## config.mk

```make
export PLATFORM = asap7
export DESIGN_NAME = serial_bcd_result_rx
export DESIGN_NICKNAME = d
export VERILOG_FILES = /design/src/rtl/serial_bcd_result_rx_pkg.sv /design/src/rtl/serial_bcd_result_rx_bcd_to_7seg.sv /design/src/rtl/serial_bcd_result_rx.sv
export SDC_FILE = /design/constraint.sdc
export NUM_CORES = 1
export LEC_CHECK = 0
export BUFFER_PORTS_ARGS = -buffer_cell BUFx2_ASAP7_75t_R
export CAP_MARGIN = 20
export CORE_MARGIN = 1.2
export CORE_UTILIZATION = 55
export CORNER = TC
export CTS_CLUSTER_SIZE = 12
export DETAILED_ROUTE_END_ITERATION = 7
export PLACE_DENSITY = 0.77
export SLEW_MARGIN = 10
export SYNTH_ARGS = -nofsm -noshare
export SYNTH_HDL_FRONTEND = slang
export SYNTH_SLANG_ARGS = --single-unit
```

## constraint.sdc

```tcl
# times in ps, capacitances in fF
create_clock -name clk -period 430 [get_ports clk]
set_input_delay 0 -clock clk [delete_from_list [all_inputs] [get_ports clk]]
set_output_delay 0 -clock clk [all_outputs]
set_load 0.5 [all_outputs]
```

## src/rtl/serial_bcd_result_rx_pkg.sv

```systemverilog
// Shared types and constants for the serial BCD result receiver:
// FSM state encoding, BCD digit limit and seven-segment glyph table.
package serial_bcd_pkg;

   localparam int RES_BITS_DEF = 20;
   localparam int LOAD_LAT_DEF = 1;

   localparam logic [3:0] BCD_DIGIT_MAX = 4'd9;

   typedef enum logic [1:0] {
      ST_IDLE,
      ST_WAIT,
      ST_SHIFT,
      ST_HOLD
   } rx_state_t;

   // Active-high segments {g,f,e,d,c,b,a}
   localparam logic [6:0] SEG_DASH = 7'h40;
   localparam logic [6:0] SEG_LUT [10] = '{
      7'h3F, 7'h06, 7'h5B, 7'h4F, 7'h66,
      7'h6D, 7'h7D, 7'h07, 7'h7F, 7'h6F
   };

endpackage

```

## src/rtl/serial_bcd_result_rx_bcd_to_7seg.sv

```systemverilog
// Combinational BCD nibble to seven-segment decoder; non-BCD values show a dash.
module bcd_to_7seg
   import serial_bcd_pkg::*;
(
   input  logic [3:0] nibble,
   output logic [6:0] seg
);

   always_comb begin
      seg = SEG_DASH;
      if (nibble <= BCD_DIGIT_MAX) seg = SEG_LUT[nibble];
   end

endmodule

```

## src/rtl/serial_bcd_result_rx.sv

```systemverilog
// Deserialises the ALU's MSB-first BCD result after en falls and offers it on valid/ready.
// Optional SERIAL_BCD_SEG_EN adds a registered seven-segment output per digit.
module serial_bcd_result_rx
   import serial_bcd_pkg::*;
#(
   parameter int RES_BITS = RES_BITS_DEF,
   parameter int LOAD_LAT = LOAD_LAT_DEF
) (
   input  logic                clk,
   input  logic                rst,
   input  logic                en,
   input  logic                ser_in,
   output logic [RES_BITS-1:0] res_data,
   output logic                res_valid,
   input  logic                res_ready,
   output logic                res_err,
   output logic                busy,
   output logic                overrun
`ifdef SERIAL_BCD_SEG_EN
   ,
   output logic [7*(RES_BITS/4)-1:0] seg
`endif
);

   localparam int CW = $clog2(((RES_BITS > LOAD_LAT) ? RES_BITS : LOAD_LAT) + 1);
   localparam rx_state_t      START_ST  = (LOAD_LAT == 0) ? ST_SHIFT : ST_WAIT;
   localparam logic [CW-1:0]  START_CNT = (LOAD_LAT == 0) ? CW'(RES_BITS) : CW'(LOAD_LAT - 1);

   rx_state_t           state_q, state_d;
   logic [CW-1:0]       cnt_q, cnt_d;
   logic [RES_BITS-1:0] shreg_q, shreg_d;
   logic [RES_BITS-1:0] data_q, data_d;
   logic                valid_q, valid_d;
   logic                err_q, err_d;
   logic                busy_q, busy_d;
   logic                overrun_q, overrun_d;
   logic                en_q;

   logic start, rise, accept, nib_err;

   assign start  = en_q & ~en;
   assign rise   = ~en_q & en;
   assign accept = valid_q & res_ready;

   always_comb begin
      nib_err = 1'b0;
      for (int unsigned i = 0; i < RES_BITS / 4; i++)
         if (shreg_q[4*i +: 4] > BCD_DIGIT_MAX) nib_err = 1'b1;
   end

   // SHIFT counts RES_BITS samples down to zero, then spends one more edge
   // moving the assembled word into res_data.
   always_comb begin
      state_d   = state_q;
      cnt_d     = cnt_q;
      shreg_d   = shreg_q;
      data_d    = data_q;
      valid_d   = valid_q;
      err_d     = err_q;
      overrun_d = overrun_q;
      unique case (state_q)
         ST_IDLE: begin
            if (start) begin
               state_d = START_ST;
               cnt_d   = START_CNT;
            end
         end
         ST_WAIT: begin
            if (rise) begin
               state_d = ST_IDLE;
            end else if (cnt_q == '0) begin
               state_d = ST_SHIFT;
               cnt_d   = CW'(RES_BITS);
            end else begin
               cnt_d = cnt_q - CW'(1);
            end
         end
         ST_SHIFT: begin
            if (rise) begin
               state_d = ST_IDLE;
            end else if (cnt_q == '0) begin
               state_d = ST_HOLD;
               data_d  = shreg_q;
               valid_d = 1'b1;
               err_d   = nib_err;
            end else begin
               shreg_d = {shreg_q[RES_BITS-2:0], ser_in};
               cnt_d   = cnt_q - CW'(1);
            end
         end
         ST_HOLD: begin
            if (accept) begin
               valid_d = 1'b0;
               state_d = ST_IDLE;
               if (start) begin
                  state_d = START_ST;
                  cnt_d   = START_CNT;
               end
            end else if (start) begin
               overrun_d = 1'b1;
            end
         end
         default: state_d = ST_IDLE;
      endcase
      busy_d = (state_d == ST_WAIT) || (state_d == ST_SHIFT);
   end

   always_ff @(posedge clk or posedge rst) begin
      if (rst) begin
         state_q   <= ST_IDLE;
         cnt_q     <= '0;
         shreg_q   <= '0;
         data_q    <= '0;
         valid_q   <= 1'b0;
         err_q     <= 1'b0;
         busy_q    <= 1'b0;
         overrun_q <= 1'b0;
         en_q      <= 1'b0;
      end else begin
         state_q   <= state_d;
         cnt_q     <= cnt_d;
         shreg_q   <= shreg_d;
         data_q    <= data_d;
         valid_q   <= valid_d;
         err_q     <= err_d;
         busy_q    <= busy_d;
         overrun_q <= overrun_d;
         en_q      <= en;
      end
   end

   assign res_data  = data_q;
   assign res_valid = valid_q;
   assign res_err   = err_q;
   assign busy      = busy_q;
   assign overrun   = overrun_q;

`ifdef SERIAL_BCD_SEG_EN
   localparam int DIGITS = RES_BITS / 4;

   logic [7*DIGITS-1:0] seg_d, seg_q;

   for (genvar g = 0; g < DIGITS; g++) begin : g_dig
      bcd_to_7seg u_dec (
         .nibble (data_q[4*g +: 4]),
         .seg    (seg_d[7*g +: 7])
      );
   end

   always_ff @(posedge clk or posedge rst) begin
      if (rst) seg_q <= '0;
      else     seg_q <= seg_d;
   end

   assign seg = seg_q;
`endif

endmodule

```

==> implementation parameters, run 1 <==
Parameter                              Value

Run status
  Run status ... finished, final reports clean

Placed design
  Placed standard-cell area ... 41.0 sq um
  HPWL after detailed placement ... approximately 380 um
  Port Buffers ... 28
  Cell count after placement ... roughly 360
  RD Place Congestion ... 0.546

Timing
  Final period util ... 0.702
  Clock skew after layout ... about 6.2 ps
  Worst slew pin tran ... 217 ps
  Worst slew margin relative to its limit ... 0.322
  Final setup TNS ... 0 ps
  Final Hold Vio Count ... 0
  Period minus WS final ... 302 ps
  Max Freq ... around 3300 MHz
  Fin. max-slew vios ... 0
  Endpoints failing setup ... 0
  Setup repair after global routing missed its margin ... false
  Min Hold Slack ... 5.25 ps

Layout
  Share of final-layout standard cells stronger than drive strength 1 ... 0.321
  Final Instance Area ... 42.3 sq um
  Layout Cells excl Fill ... 379
  Diodes inserted ... 0
  Area growth from synthesis to layout ... 19.1%
  Filler cell count in the final layout ... 341
  Final layout net count ... 325

Synthesis
  Distinct cell type count of the synthesized netlist ... 26
  Post-synthesis area per instance ... 0.153 sq um
  Area fraction of the dominant cell type after synthesis ... 0.554
  Post-synth ARST share ... 1.00
  Number of instances in the synthesized netlist ... 232
  Cell taking the most area after synthesis ... DFFASRHQNx1_ASAP7_75t_R
  Dominant register cell in the synthesized netlist ... DFFASRHQNx1_ASAP7_75t_R
  #FFs+latches synth ... 52
  Most used standard cell by instance count after synthesis ... DFFASRHQNx1_ASAP7_75t_R
  Leading post-synthesis cells by cell area ... DFFASRHQNx1_ASAP7_75t_R (55%), OA21x2_ASAP7_75t_R (7.2%), AOI21x1_ASAP7_75t_R (6.2%)
  Sequential share of the synthesized area ... 0.554
  Cell area after synthesis ... 35.6 sq um
  Synth warn ... 1
  Synth cell count leaders ... DFFASRHQNx1_ASAP7_75t_R (52), INVx1_ASAP7_75t_R (34), OA21x2_ASAP7_75t_R (25)

CTS
  Post-CTS repair timing setup buffer count ... 0
  Post-CTS sizing ... 0
  Sinks on the clock net ... 52
  Buffer depth of the longest clock path ... 2
  Number of H-tree levels ... 2
  Clock tree from TritonCTS ... done
  Skew-Pair Late Insertion Delay ... around 57 ps
  Clock-pin slew reported for the worst setup and hold paths after clock tree synthesis ... between 40 and 50 ps
  Num CTS Buffers ... 5
  Clock root buffer ... BUFx2_ASAP7_75t_R

Route
  Via total after detailed routing ... between 2000 and 2500
  Number of remaining DRC errors ... 0
  Routed wire length ... 525 um
  DRT iter0 DRCs ... between 60 and 70
  Highest routed metal layer ... M5
  First-pass iteration count of the detailed router ... 4
  Detailed-routed wire length on M3 ... 258 um
  Post-detailed-route wirelength per cell ... 1.39 um
  DRT M2 WL ... 212 um
  M4 Routed Length ... 38 um
  Number of vias per cell ... 5.72
  Antenna viol nets, final ... 0

Power and ir drop
  Relative contribution of the clock network to total power ... 0.128
  VDD IR-drop max ... roughly 0.0025 V
  Int Power ... 344 uW
  Power density over cell area ... 12300 mW/mm^2
  Switching share of power ... 0.342
  Switching component of the power ... 179 uW
  Register share of total power ... 0.475
  Static leakage power ... 30.4 nW
  Gate power share ... 0.398

Setup path
  Worst Path Required ... between 400 and 500 ps
  Worst R2R Path Depth ... 4
  Critical-path top delay cell ... DFFASRHQNx1_ASAP7_75t_R
  Type of element capturing the critical path ... flop
  Worst r2r dst ... shreg_q[16]
  R2r setup slk ... ~130 ps
  Largest stage delay on the critical path ... 97 ps
  CP Data Arrival Time ... 342 ps
  Crit path max fanout ... 14
  Crit-path cells ... AO21x1 -> OR3x1 -> BUFx3 -> AOI21x1
  Crit Reg-Reg Startpoint ... state_q[1]
  Startpoint type of the worst setup path ... flop
  Kind of cell adding the most delay to the critical path ... flip-flops
  Classification of the worst setup path ... reg2reg
  Worst path buffer plus inverter count ... 1

GRT
  First-pass GRT wire length ... just over 900 um
  Global router's overall resource usage ... 0.0629
  Pin count of the biggest net entering global routing ... between 50 and 60
  Number of global-route vias before repair ... a little over 2000
  Grt ovf ... 0

Die
  Vertical die dimension ... between 10 and 15 um
  Placeable core region ... roughly 63 sq um
  Die boundary width ... 10.4 um
  Effective utilization at floorplan ... 0.568
  Total die area ... between 100 and 150 sq um
  Number of rows in the core area ... 29
  IO Pins ... 29

Run
  Count of max-cap constraint violations ... 0

Hold path
  Class of the tightest hold or removal check ... in2async
## layer usage
layer | vias to the layer above | track usage
M2 | 1173 | 0.147
M7 | - | 0
M5 | 0 | 0.0208
M6 | 0 | 0
M1 | 873 | -
M3 | 104 | 0.122
M4 | 19 | 0.0186
## worst max-delay path by stage
| stage | startpoint | slack, ps | depth (start not counted) | to |
|---|---|---|---|---|
| 2_1_floorplan | cnt_q[0] | 163 | 6 | cnt_q[1] |
| 3_3_place_gp | state_q[1] | 138 | 4 | shreg_q[15] |
| 3_5_place_dp | state_q[1] | 132 | 4 | shreg_q[16] |
| 4_1_cts | state_q[1] | 128 | 4 | shreg_q[16] |
| 5_1_grt | state_q[1] | 120 | 4 | shreg_q[18] |
| 6_report | state_q[1] | 128 | 4 | shreg_q[16] |
## logic make-up (layout without fill, tap and decap cells)
group,count (synthesis),count (layout),share of synthesized area
AND/OR/NAND/NOR,71,71,0.185
AO/OA/AOI/OAI,62,62,0.187
flip-flops,52,52,0.554
buffers and inverters,45,83,0.0672
other,1,52,0.00123
XOR/XNOR,1,1,0.00451
## what timing repair did
| action | 4_1_cts | 5_1_grt |
|---|---|---|
| endpoints found under the hold margin | 58 | 0 |
| endpoints found under the setup margin | 0 | 0 |
| hold buffers | 9 | 0 |
## cell type report
class | instances | area, sq um | share of cell area
clock buffers | 7 | 0.612 | 0.0145
tie cells | 52 | 2.27 | 0.0537
repair buffers | 41 | 3.05 | 0.0720
flip-flops and latches | 52 | 19.7 | 0.466
multi-input cells | 134 | 13.4 | 0.317
well taps | 58 | 1.69 | 0.0399
inverters | 34 | 1.50 | 0.0355
clock inverters | 1 | 0.0875 | 0.00207
## registers in the layout, summed over array words and instances, names as in the netlist
signal,flops
shreg_q,20
busy,1
state_q,2
overrun,1
res_err,1
res_valid,1
cnt_q,5
en_q,1
res_data,20
## per-stage QoR
step                worst slack, ps   util  power (mW)
detailed placement              132  0.655       0.460
global placement                138  0.655       0.457
global route                    120  0.677       0.544
floorplan                       163      -       0.414
finish                          128  0.677       0.522
CTS                             128  0.677       0.526
## power by group through the flow
stage | logic (mW) | registers, mW | clock network [mW]
4_1_cts | 0.210 | 0.248 | 0.0681
3_5_place_dp | 0.206 | 0.254 | 0
3_3_place_gp | 0.204 | 0.253 | 0
5_1_grt | 0.222 | 0.252 | 0.0711
2_1_floorplan | 0.166 | 0.248 | 0
6_report | 0.208 | 0.248 | 0.0667
## cell usage in the layout, fill, tap and decap left out
cell                     netlist  final
AND2x2_ASAP7_75t_R            22     22
AND3x1_ASAP7_75t_R             8      8
AND4x1_ASAP7_75t_R             3      3
AND5x1_ASAP7_75t_R             1      1
AND5x2_ASAP7_75t_R             1      1
AO21x1_ASAP7_75t_R            12     12
AO221x1_ASAP7_75t_R            1      1
AO221x2_ASAP7_75t_R            2      2
AO22x2_ASAP7_75t_R             1      1
AO32x1_ASAP7_75t_R             1      1
AOI21x1_ASAP7_75t_R           19     19
BUFx2_ASAP7_75t_R              8     43
BUFx3_ASAP7_75t_R              2      4
BUFx8_ASAP7_75t_R              0      1
DFFASRHQNx1_ASAP7_75t_R       52     52
INVx1_ASAP7_75t_R             34     33
INVx2_ASAP7_75t_R              0      1
INVx4_ASAP7_75t_R              0      1
NAND2x1_ASAP7_75t_R           24     24
NOR2x1_ASAP7_75t_R             4      4
NOR3x1_ASAP7_75t_R             1      1
OA21x2_ASAP7_75t_R            25     25
OAI21x1_ASAP7_75t_R            1      1
OR2x2_ASAP7_75t_R              1      1
OR3x1_ASAP7_75t_R              4      4
OR4x1_ASAP7_75t_R              2      2
TIEHIx1_ASAP7_75t_R            1     52
XOR2x2_ASAP7_75t_R             1      1
## worst reg2reg max path: stages, from the launching register on
cell and delay, ps:
DFFASRHQNx1_ASAP7_75t_R 97, AO21x1_ASAP7_75t_R 39, OR3x1_ASAP7_75t_R 78, BUFx3_ASAP7_75t_R 54, AOI21x1_ASAP7_75t_R 17
No activity file was read; power rests on OpenSTA's default activity.
==> run 2: changes to the inputs <==
CORE_UTILIZATION = 53   (was 55)
clock period = 275 ps   (was 430 ps; I/O delays follow)
==> implementation parameters, run 2 (synthesis results as in run 1) <==
Parameter                              Value

Run status
  Run status ... finished, final reports clean

CTS
  Num CTS Buffers ... 5 (unchanged)
  Clock root buffer ... BUFx2_ASAP7_75t_R
  Number of H-tree levels ... 2 (unchanged)
  Sinks on the clock net ... 52 (unchanged)
  Clock tree from TritonCTS ... done
  Clock-pin slew reported for the worst setup and hold paths after clock tree synthesis ... 49 ps (+7 ps)
  Buffer depth of the longest clock path ... 2 (unchanged)
  Skew-Pair Late Insertion Delay ... 59 ps (+2 ps)

Timing
  Setup repair after global routing missed its margin ... false
  Worst slew pin tran ... 218 ps (+1.48 ps)
  Final setup TNS ... 0 ps (unchanged)
  Worst path setup slack after routing ... 13.8 ps (-114 ps)
  Endpoints failing setup ... 0 (unchanged)
  Final Hold Vio Count ... 0 (unchanged)
  Max Freq ... 3830 MHz (+16%)
  Period minus WS final ... 261 ps (-40.8 ps)
  Fin. max-slew vios ... 0 (unchanged)
  Clock skew after layout ... 7.73 ps (+1.52 ps)
  Final period util ... 0.950 (+0.248)
  Worst slew margin relative to its limit ... 0.318 (-0.00464)

Die
  Die boundary width ... 10.6 um (+1.4%)
  Placeable core region ... 63.4 sq um (+1.4%)
  Total die area ... 112 sq um (+2.9%)
  Vertical die dimension ... 10.6 um (+1.4%)
  Effective utilization at floorplan ... 0.561 (-0.00758)
  IO Pins ... 29 (unchanged)
  Number of rows in the core area ... 29 (unchanged)

Layout
  Area growth from synthesis to layout ... 22.1%
  Layout Cells excl Fill ... 391 (+3.2%)
  Final layout net count ... 337 (+3.7%)
  Most used cells in the layout excluding fill and tap cells ... DFFASRHQNx1_ASAP7_75t_R (52), TIEHIx1_ASAP7_75t_R (52), BUFx2_ASAP7_75t_R (43)
  Final Instance Area ... 43.4 sq um (+2.6%)
  Diodes inserted ... 0 (unchanged)
  Final core utilization ... 0.685 (+0.00822)
  Share of final-layout standard cells stronger than drive strength 1 ... 0.345 (+0.0245)

Power and ir drop
  Static leakage power ... 32.3 nW (+6.2%)
  Power density over cell area ... 19400 mW/mm^2 (+58%)
  VDD IR-drop max ... 0.00467 V (+83%)

Setup path
  Classification of the worst setup path ... reg2reg
  Critical Path Start ... cnt_q[2]
  R2r setup slk ... 14 ps (-114 ps)
  Type of element capturing the critical path ... flop
  Crit Reg-Reg Startpoint ... cnt_q[2]
  Crit-path cells ... AND5x2 -> NOR3x1 -> OR4x1 -> INVx1 -> AO221x2
  Worst r2r dst ... cnt_q[1]
  Crit path max fanout ... 7 (-7)
  Critical path endpoint ... cnt_q[1]
  Worst R2R Path Depth ... 5 (+1)
  Critical-path top delay cell ... DFFASRHQNx1_ASAP7_75t_R
  Worst Path Required ... 321 ps (-149 ps)
  Largest stage delay on the critical path ... 72 ps (-25 ps)
  CP Data Arrival Time ... 307 ps (-35 ps)
  Startpoint type of the worst setup path ... flop

Route
  First-pass iteration count of the detailed router ... 2 (-2)
  Post-detailed-route wirelength per cell ... 1.39 um (+0.62%)
  Routed wire length ... 545 um (+3.8%)
  Via total after detailed routing ... 2315 (+6.7%)
  Number of vias per cell ... 5.92 (+3.5%)
  Antenna viol nets, final ... 0 (unchanged)
  Number of remaining DRC errors ... 0 (unchanged)
  DRT iter0 DRCs ... 68 (-1.4%)

Placed design
  HPWL after detailed placement ... 403 um (+6.6%)
  RD Place Congestion ... 0.513 (-6.1%)
  Placed standard-cell area ... 42.1 sq um (+2.6%)
  Place WS ... 0.813 ps (-131 ps)
  Port Buffers ... 28 (unchanged)
  Cell count after placement ... 373 (+3.0%)

GRT
  First-pass GRT wire length ... 898 um (-1.3%)
  Grt ovf ... 0 (unchanged)
  Pin count of the biggest net entering global routing ... 53 (unchanged)
  Number of global-route vias before repair ... 2034 (+0.39%)
  Global router's overall resource usage ... 0.0619 (-0.00107)

Run
  Count of max-cap constraint violations ... 0 (unchanged)

Hold path
  Class of the tightest hold or removal check ... in2async
==> run 2: worst min-delay path by stage <==
stage	from	endpoint	depth (start not counted)
2_1_floorplan	en	en_q	0
3_3_place_gp	en	en_q	1
3_5_place_dp	en	en_q	1
4_1_cts	res_ready	overrun	5
5_1_grt	res_ready	overrun	5
6_report	rst	shreg_q[2]	3
==> run 2: through the flow <==
stage | power, mW | hold WS (ps)
2_1_floorplan | 0.647 | -10.4
3_3_place_gp | 0.746 | 9.68
3_5_place_dp | 0.752 | 10.3
4_1_cts | 0.850 | 3.14
5_1_grt | 0.880 | 2.57
6_report | 0.844 | 4.86
==> run 2: layout make-up <==
type / count / area [sq um]
Fill cell: 353 / 20.0
Sequential cell: 52 / 19.7
Multi-Input combinational cell: 134 / 13.4
Timing Repair Buffer: 53 / 4.21
Tie cell: 52 / 2.27
Tap cell: 58 / 1.69
Inverter: 34 / 1.50
Clock buffer: 6 / 0.437
Clock inverter: 2 / 0.190
==> run 2: layer usage <==
| metal | wire length, um | GRT usage | vias to the layer above |
|---|---|---|---|
| M6 | 0 | 0 | 0 |
| M7 | 0 | 0 | - |
| M5 | 13 | 0.0172 | 0 |
| M4 | 39 | 0.0188 | 19 |
| M1 | - | - | 897 |
| M2 | 210 | 0.141 | 1294 |
| M3 | 281 | 0.124 | 105 |
==> run 2: worst max-delay path: cells and delay by family, from the launching register on <==
family	cells	cell delay (ps)
and+or+nand+nor	3	115
DFF	1	72
AOI/OAI and AO/OA	1	35
buffers and inverters	1	26
==> run 2: repair_timing <==
| item | in CTS | in global routing |
|---|---|---|
| gates resized for setup | 0 | 0 |
| endpoints found under the setup margin | 6 | 0 |
| hold endpoints to repair | 58 | 0 |
| hold buffers | 9 | 0 |
| setup buffers | 1 | 0 |
==> run 2: where the power goes <==
group	switching, mW	total, mW	internal, mW
Clock	0.0705	0.0970	0.0265
Sequential	0.0453	0.375	0.330
Combinational	0.175	0.372	0.197
==> run 3: changes to the inputs <==
ABC_AREA = 1   (was unset)
==> implementation parameters, run 3 <==
Parameter                              Value

Timing
  Period minus WS final ... 263 ps (+1.69 ps)
  Clock skew after layout ... 6.04 ps (-1.69 ps)
  Final Hold Vio Count ... 5 (+5)
  Worst slew pin tran ... 231 ps (+13.1 ps)
  Final setup TNS ... 0 ps (unchanged)
  Min Hold Slack ... -0.296 ps (-5.15 ps)
  Endpoints failing setup ... 0 (unchanged)
  Final period util ... 0.956 (+0.00616)
  Worst slew margin relative to its limit ... 0.277 (-0.0408)
  Setup repair after global routing missed its margin ... false
  Max Freq ... 3800 MHz (-0.64%)
  Fin. max-slew vios ... 0 (unchanged)

Die
  IO Pins ... 29 (unchanged)
  Total die area ... 121 sq um (+7.8%)
  Effective utilization at floorplan ... 0.548 (-0.0125)
  Placeable core region ... 71.4 sq um (+13%)
  Number of rows in the core area ... 31 (+6.9%)
  Vertical die dimension ... 11.0 um (+3.8%)
  Die boundary width ... 11.0 um (+3.8%)

Route
  Post-detailed-route wirelength per cell ... 1.27 um (-9.1%)
  Number of vias per cell ... 5.45 (-8.0%)
  DRT M2 WL ... 209 um (-0.48%)
  Via total after detailed routing ... 2342 (+1.2%)
  M4 Routed Length ... 32 um (-18%)
  DRT iter0 DRCs ... 83 (+22%)
  Number of remaining DRC errors ... 0 (unchanged)
  First-pass iteration count of the detailed router ... 3 (+1)
  Routed wire length ... 545 um (unchanged)
  Antenna viol nets, final ... 0 (unchanged)
  Detailed-routed wire length on M3 ... 284 um (+1.1%)

Synthesis
  #FFs+latches synth ... 52 (unchanged)
  Sequential share of the synthesized area ... 0.504 (-0.0508)
  Most used standard cell by instance count after synthesis ... INVx1_ASAP7_75t_R
  Synth cell count leaders ... INVx1_ASAP7_75t_R (60), DFFASRHQNx1_ASAP7_75t_R (52), OAI21x1_ASAP7_75t_R (34)
  Number of instances in the synthesized netlist ... 271 (+17%)
  Dominant register cell in the synthesized netlist ... DFFASRHQNx1_ASAP7_75t_R
  Leading post-synthesis cells by cell area ... DFFASRHQNx1_ASAP7_75t_R (50%), OAI21x1_ASAP7_75t_R (10%), NAND2x1_ASAP7_75t_R (6.9%)
  Area fraction of the dominant cell type after synthesis ... 0.504 (-0.0508)
  Post-synth ARST share ... 1.00 (unchanged)
  Post-synthesis area per instance ... 0.144 sq um (-5.8%)
  Synth warn ... 1 (unchanged)
  Distinct cell type count of the synthesized netlist ... 24 (-7.7%)
  Cell taking the most area after synthesis ... DFFASRHQNx1_ASAP7_75t_R
  Cell area after synthesis ... 39.1 sq um (+10%)

GRT
  Grt ovf ... 0 (unchanged)
  Pin count of the biggest net entering global routing ... 53 (unchanged)
  Number of global-route vias before repair ... 2235 (+9.9%)
  First-pass GRT wire length ... 970 um (+8.0%)
  Global router's overall resource usage ... 0.0596 (-0.00227)

Power and ir drop
  Power density over cell area ... 17500 mW/mm^2 (-9.8%)
  VDD IR-drop max ... 0.00410 V (-12%)
  Total power of the final layout ... 811 uW (-3.9%)
  Static leakage power ... 31.2 nW (-3.7%)

CTS
  Clock root buffer ... BUFx2_ASAP7_75t_R
  Buffer depth of the longest clock path ... 2 (unchanged)
  Sinks on the clock net ... 52 (unchanged)
  Clock tree from TritonCTS ... done
  Number of H-tree levels ... 2 (unchanged)
  Clock-pin slew reported for the worst setup and hold paths after clock tree synthesis ... 45 ps (-4 ps)
  Post-CTS sizing ... 0 (unchanged)
  Num CTS Buffers ... 5 (unchanged)
  Skew-Pair Late Insertion Delay ... 57 ps (-2 ps)

Setup path
  Classification of the worst setup path ... reg2reg
  Crit path max fanout ... 18 (+11)
  Critical Path Start ... state_q[0]
  Worst Path Required ... 313 ps (-8 ps)
  Worst R2R Path Depth ... 6 (+1)
  Type of element capturing the critical path ... flop
  Crit Reg-Reg Startpoint ... state_q[0]
  Startpoint type of the worst setup path ... flop
  CP Data Arrival Time ... 301 ps (-6 ps)

Placed design
  HPWL after detailed placement ... 408 um (+1.3%)
  Placed standard-cell area ... 44.5 sq um (+5.7%)
  RD Place Congestion ... 0.533 (+3.9%)
  Port Buffers ... 28 (unchanged)

Run status
  Violations in the final reports ... hold timing
  Run status ... complete, but fails checks

Layout
  Share of final-layout standard cells stronger than drive strength 1 ... 0.234 (-0.112)
  Area growth from synthesis to layout ... 18.1%
  Final layout net count ... 372 (+10%)
  Most common cell after layout, fill and taps aside ... INVx1_ASAP7_75t_R
  Final Instance Area ... 46.2 sq um (+6.4%)
  Diodes inserted ... 0 (unchanged)
  Most used cells in the layout excluding fill and tap cells ... INVx1_ASAP7_75t_R (59), DFFASRHQNx1_ASAP7_75t_R (52), TIEHIx1_ASAP7_75t_R (52)

Hold path
  Class of the tightest hold or removal check ... in2async

Run
  Count of max-cap constraint violations ... 0 (unchanged)
## run 3: cell types whose count changed in the layout (fill, tap and decap cells not counted), moves of 10 or more
| cell | previous run | this run |
|---|---|---|
| AO21x2_ASAP7_75t_R | 0 | 10 |
| INVx1_ASAP7_75t_R | 33 | 59 |
| OAI21x1_ASAP7_75t_R | 1 | 34 |
| AOI21x1_ASAP7_75t_R | 19 | 5 |
| OA21x2_ASAP7_75t_R | 25 | 5 |
| NOR2x1_ASAP7_75t_R | 4 | 30 |
| AND2x2_ASAP7_75t_R | 22 | 2 |
## run 3: cell type report
type | instances | area (sq um)
tie cells | 52 | 2.27
multi-input cells | 145 | 14.8
clock buffers | 8 | 0.948
inverters | 62 | 2.76
repair buffers | 49 | 3.97
well taps | 62 | 1.81
fillers | 400 | 25.2
flip-flops and latches | 52 | 19.7
## run 3: logic make-up after synthesis
kind of cell           after synthesis  share of synthesized area
AND/OR/NAND/NOR                     75                      0.181
buffers and inverters               73                      0.118
AO/OA/AOI/OAI                       69                      0.192
flip-flops                          52                      0.504
XOR/XNOR                             1                    0.00410
other                                1                    0.00112
## run 3: final timing paths
| kind | end | slack, ps |
|---|---|---|
| max | res_data[19] | 12 |
| min | cnt_q[4] | -0.3 |
| max reg2reg | res_data[19] | 12 |
| min reg2reg | res_data[10] | 54 |
| max in group asynchronous | res_data[4] | 218 |
| min in group clk | shreg_q[0] | 4 |
## run 3: timing repair
item,in CTS,in global routing
hold endpoints to repair,58,0
hold buffers,10,0
setup endpoints to repair,0,3
setup buffers,0,1
## run 3: critical path, cell delays in order, from the launching register on
cell,delay (ps)
DFFASRHQNx1_ASAP7_75t_R,93
NAND2x2_ASAP7_75t_R,19
NOR2x2_ASAP7_75t_R,17
AND3x1_ASAP7_75t_R,45
BUFx6f_ASAP7_75t_R,36
NAND2x1_ASAP7_75t_R,16
OAI21x1_ASAP7_75t_R,10
## run 3: power by group
part / total, mW / internal (mW) / switching, mW
Sequential: 0.314 / 0.262 / 0.0523
Clock: 0.129 / 0.0612 / 0.0676
Combinational: 0.368 / 0.156 / 0.212
## run 3: routing by layer
metal  share of wire  vias to the layer above  GRT usage
M1                 -                      953          -
M2              0.38                     1286      0.131
M3              0.52                       85      0.124
M4             0.059                       18     0.0171
M5             0.033                        0     0.0184
M6                 0                        0          0
M7                 0                        -          0
## run 3: through the flow
step,utilization,worst slack [ps],cells
finish,0.647,12.1,430
detailed placement,0.623,16.5,411
floorplan,-,17.4,322
CTS,0.646,13.2,429
global route,0.647,1.03,430
global placement,0.623,22.7,411
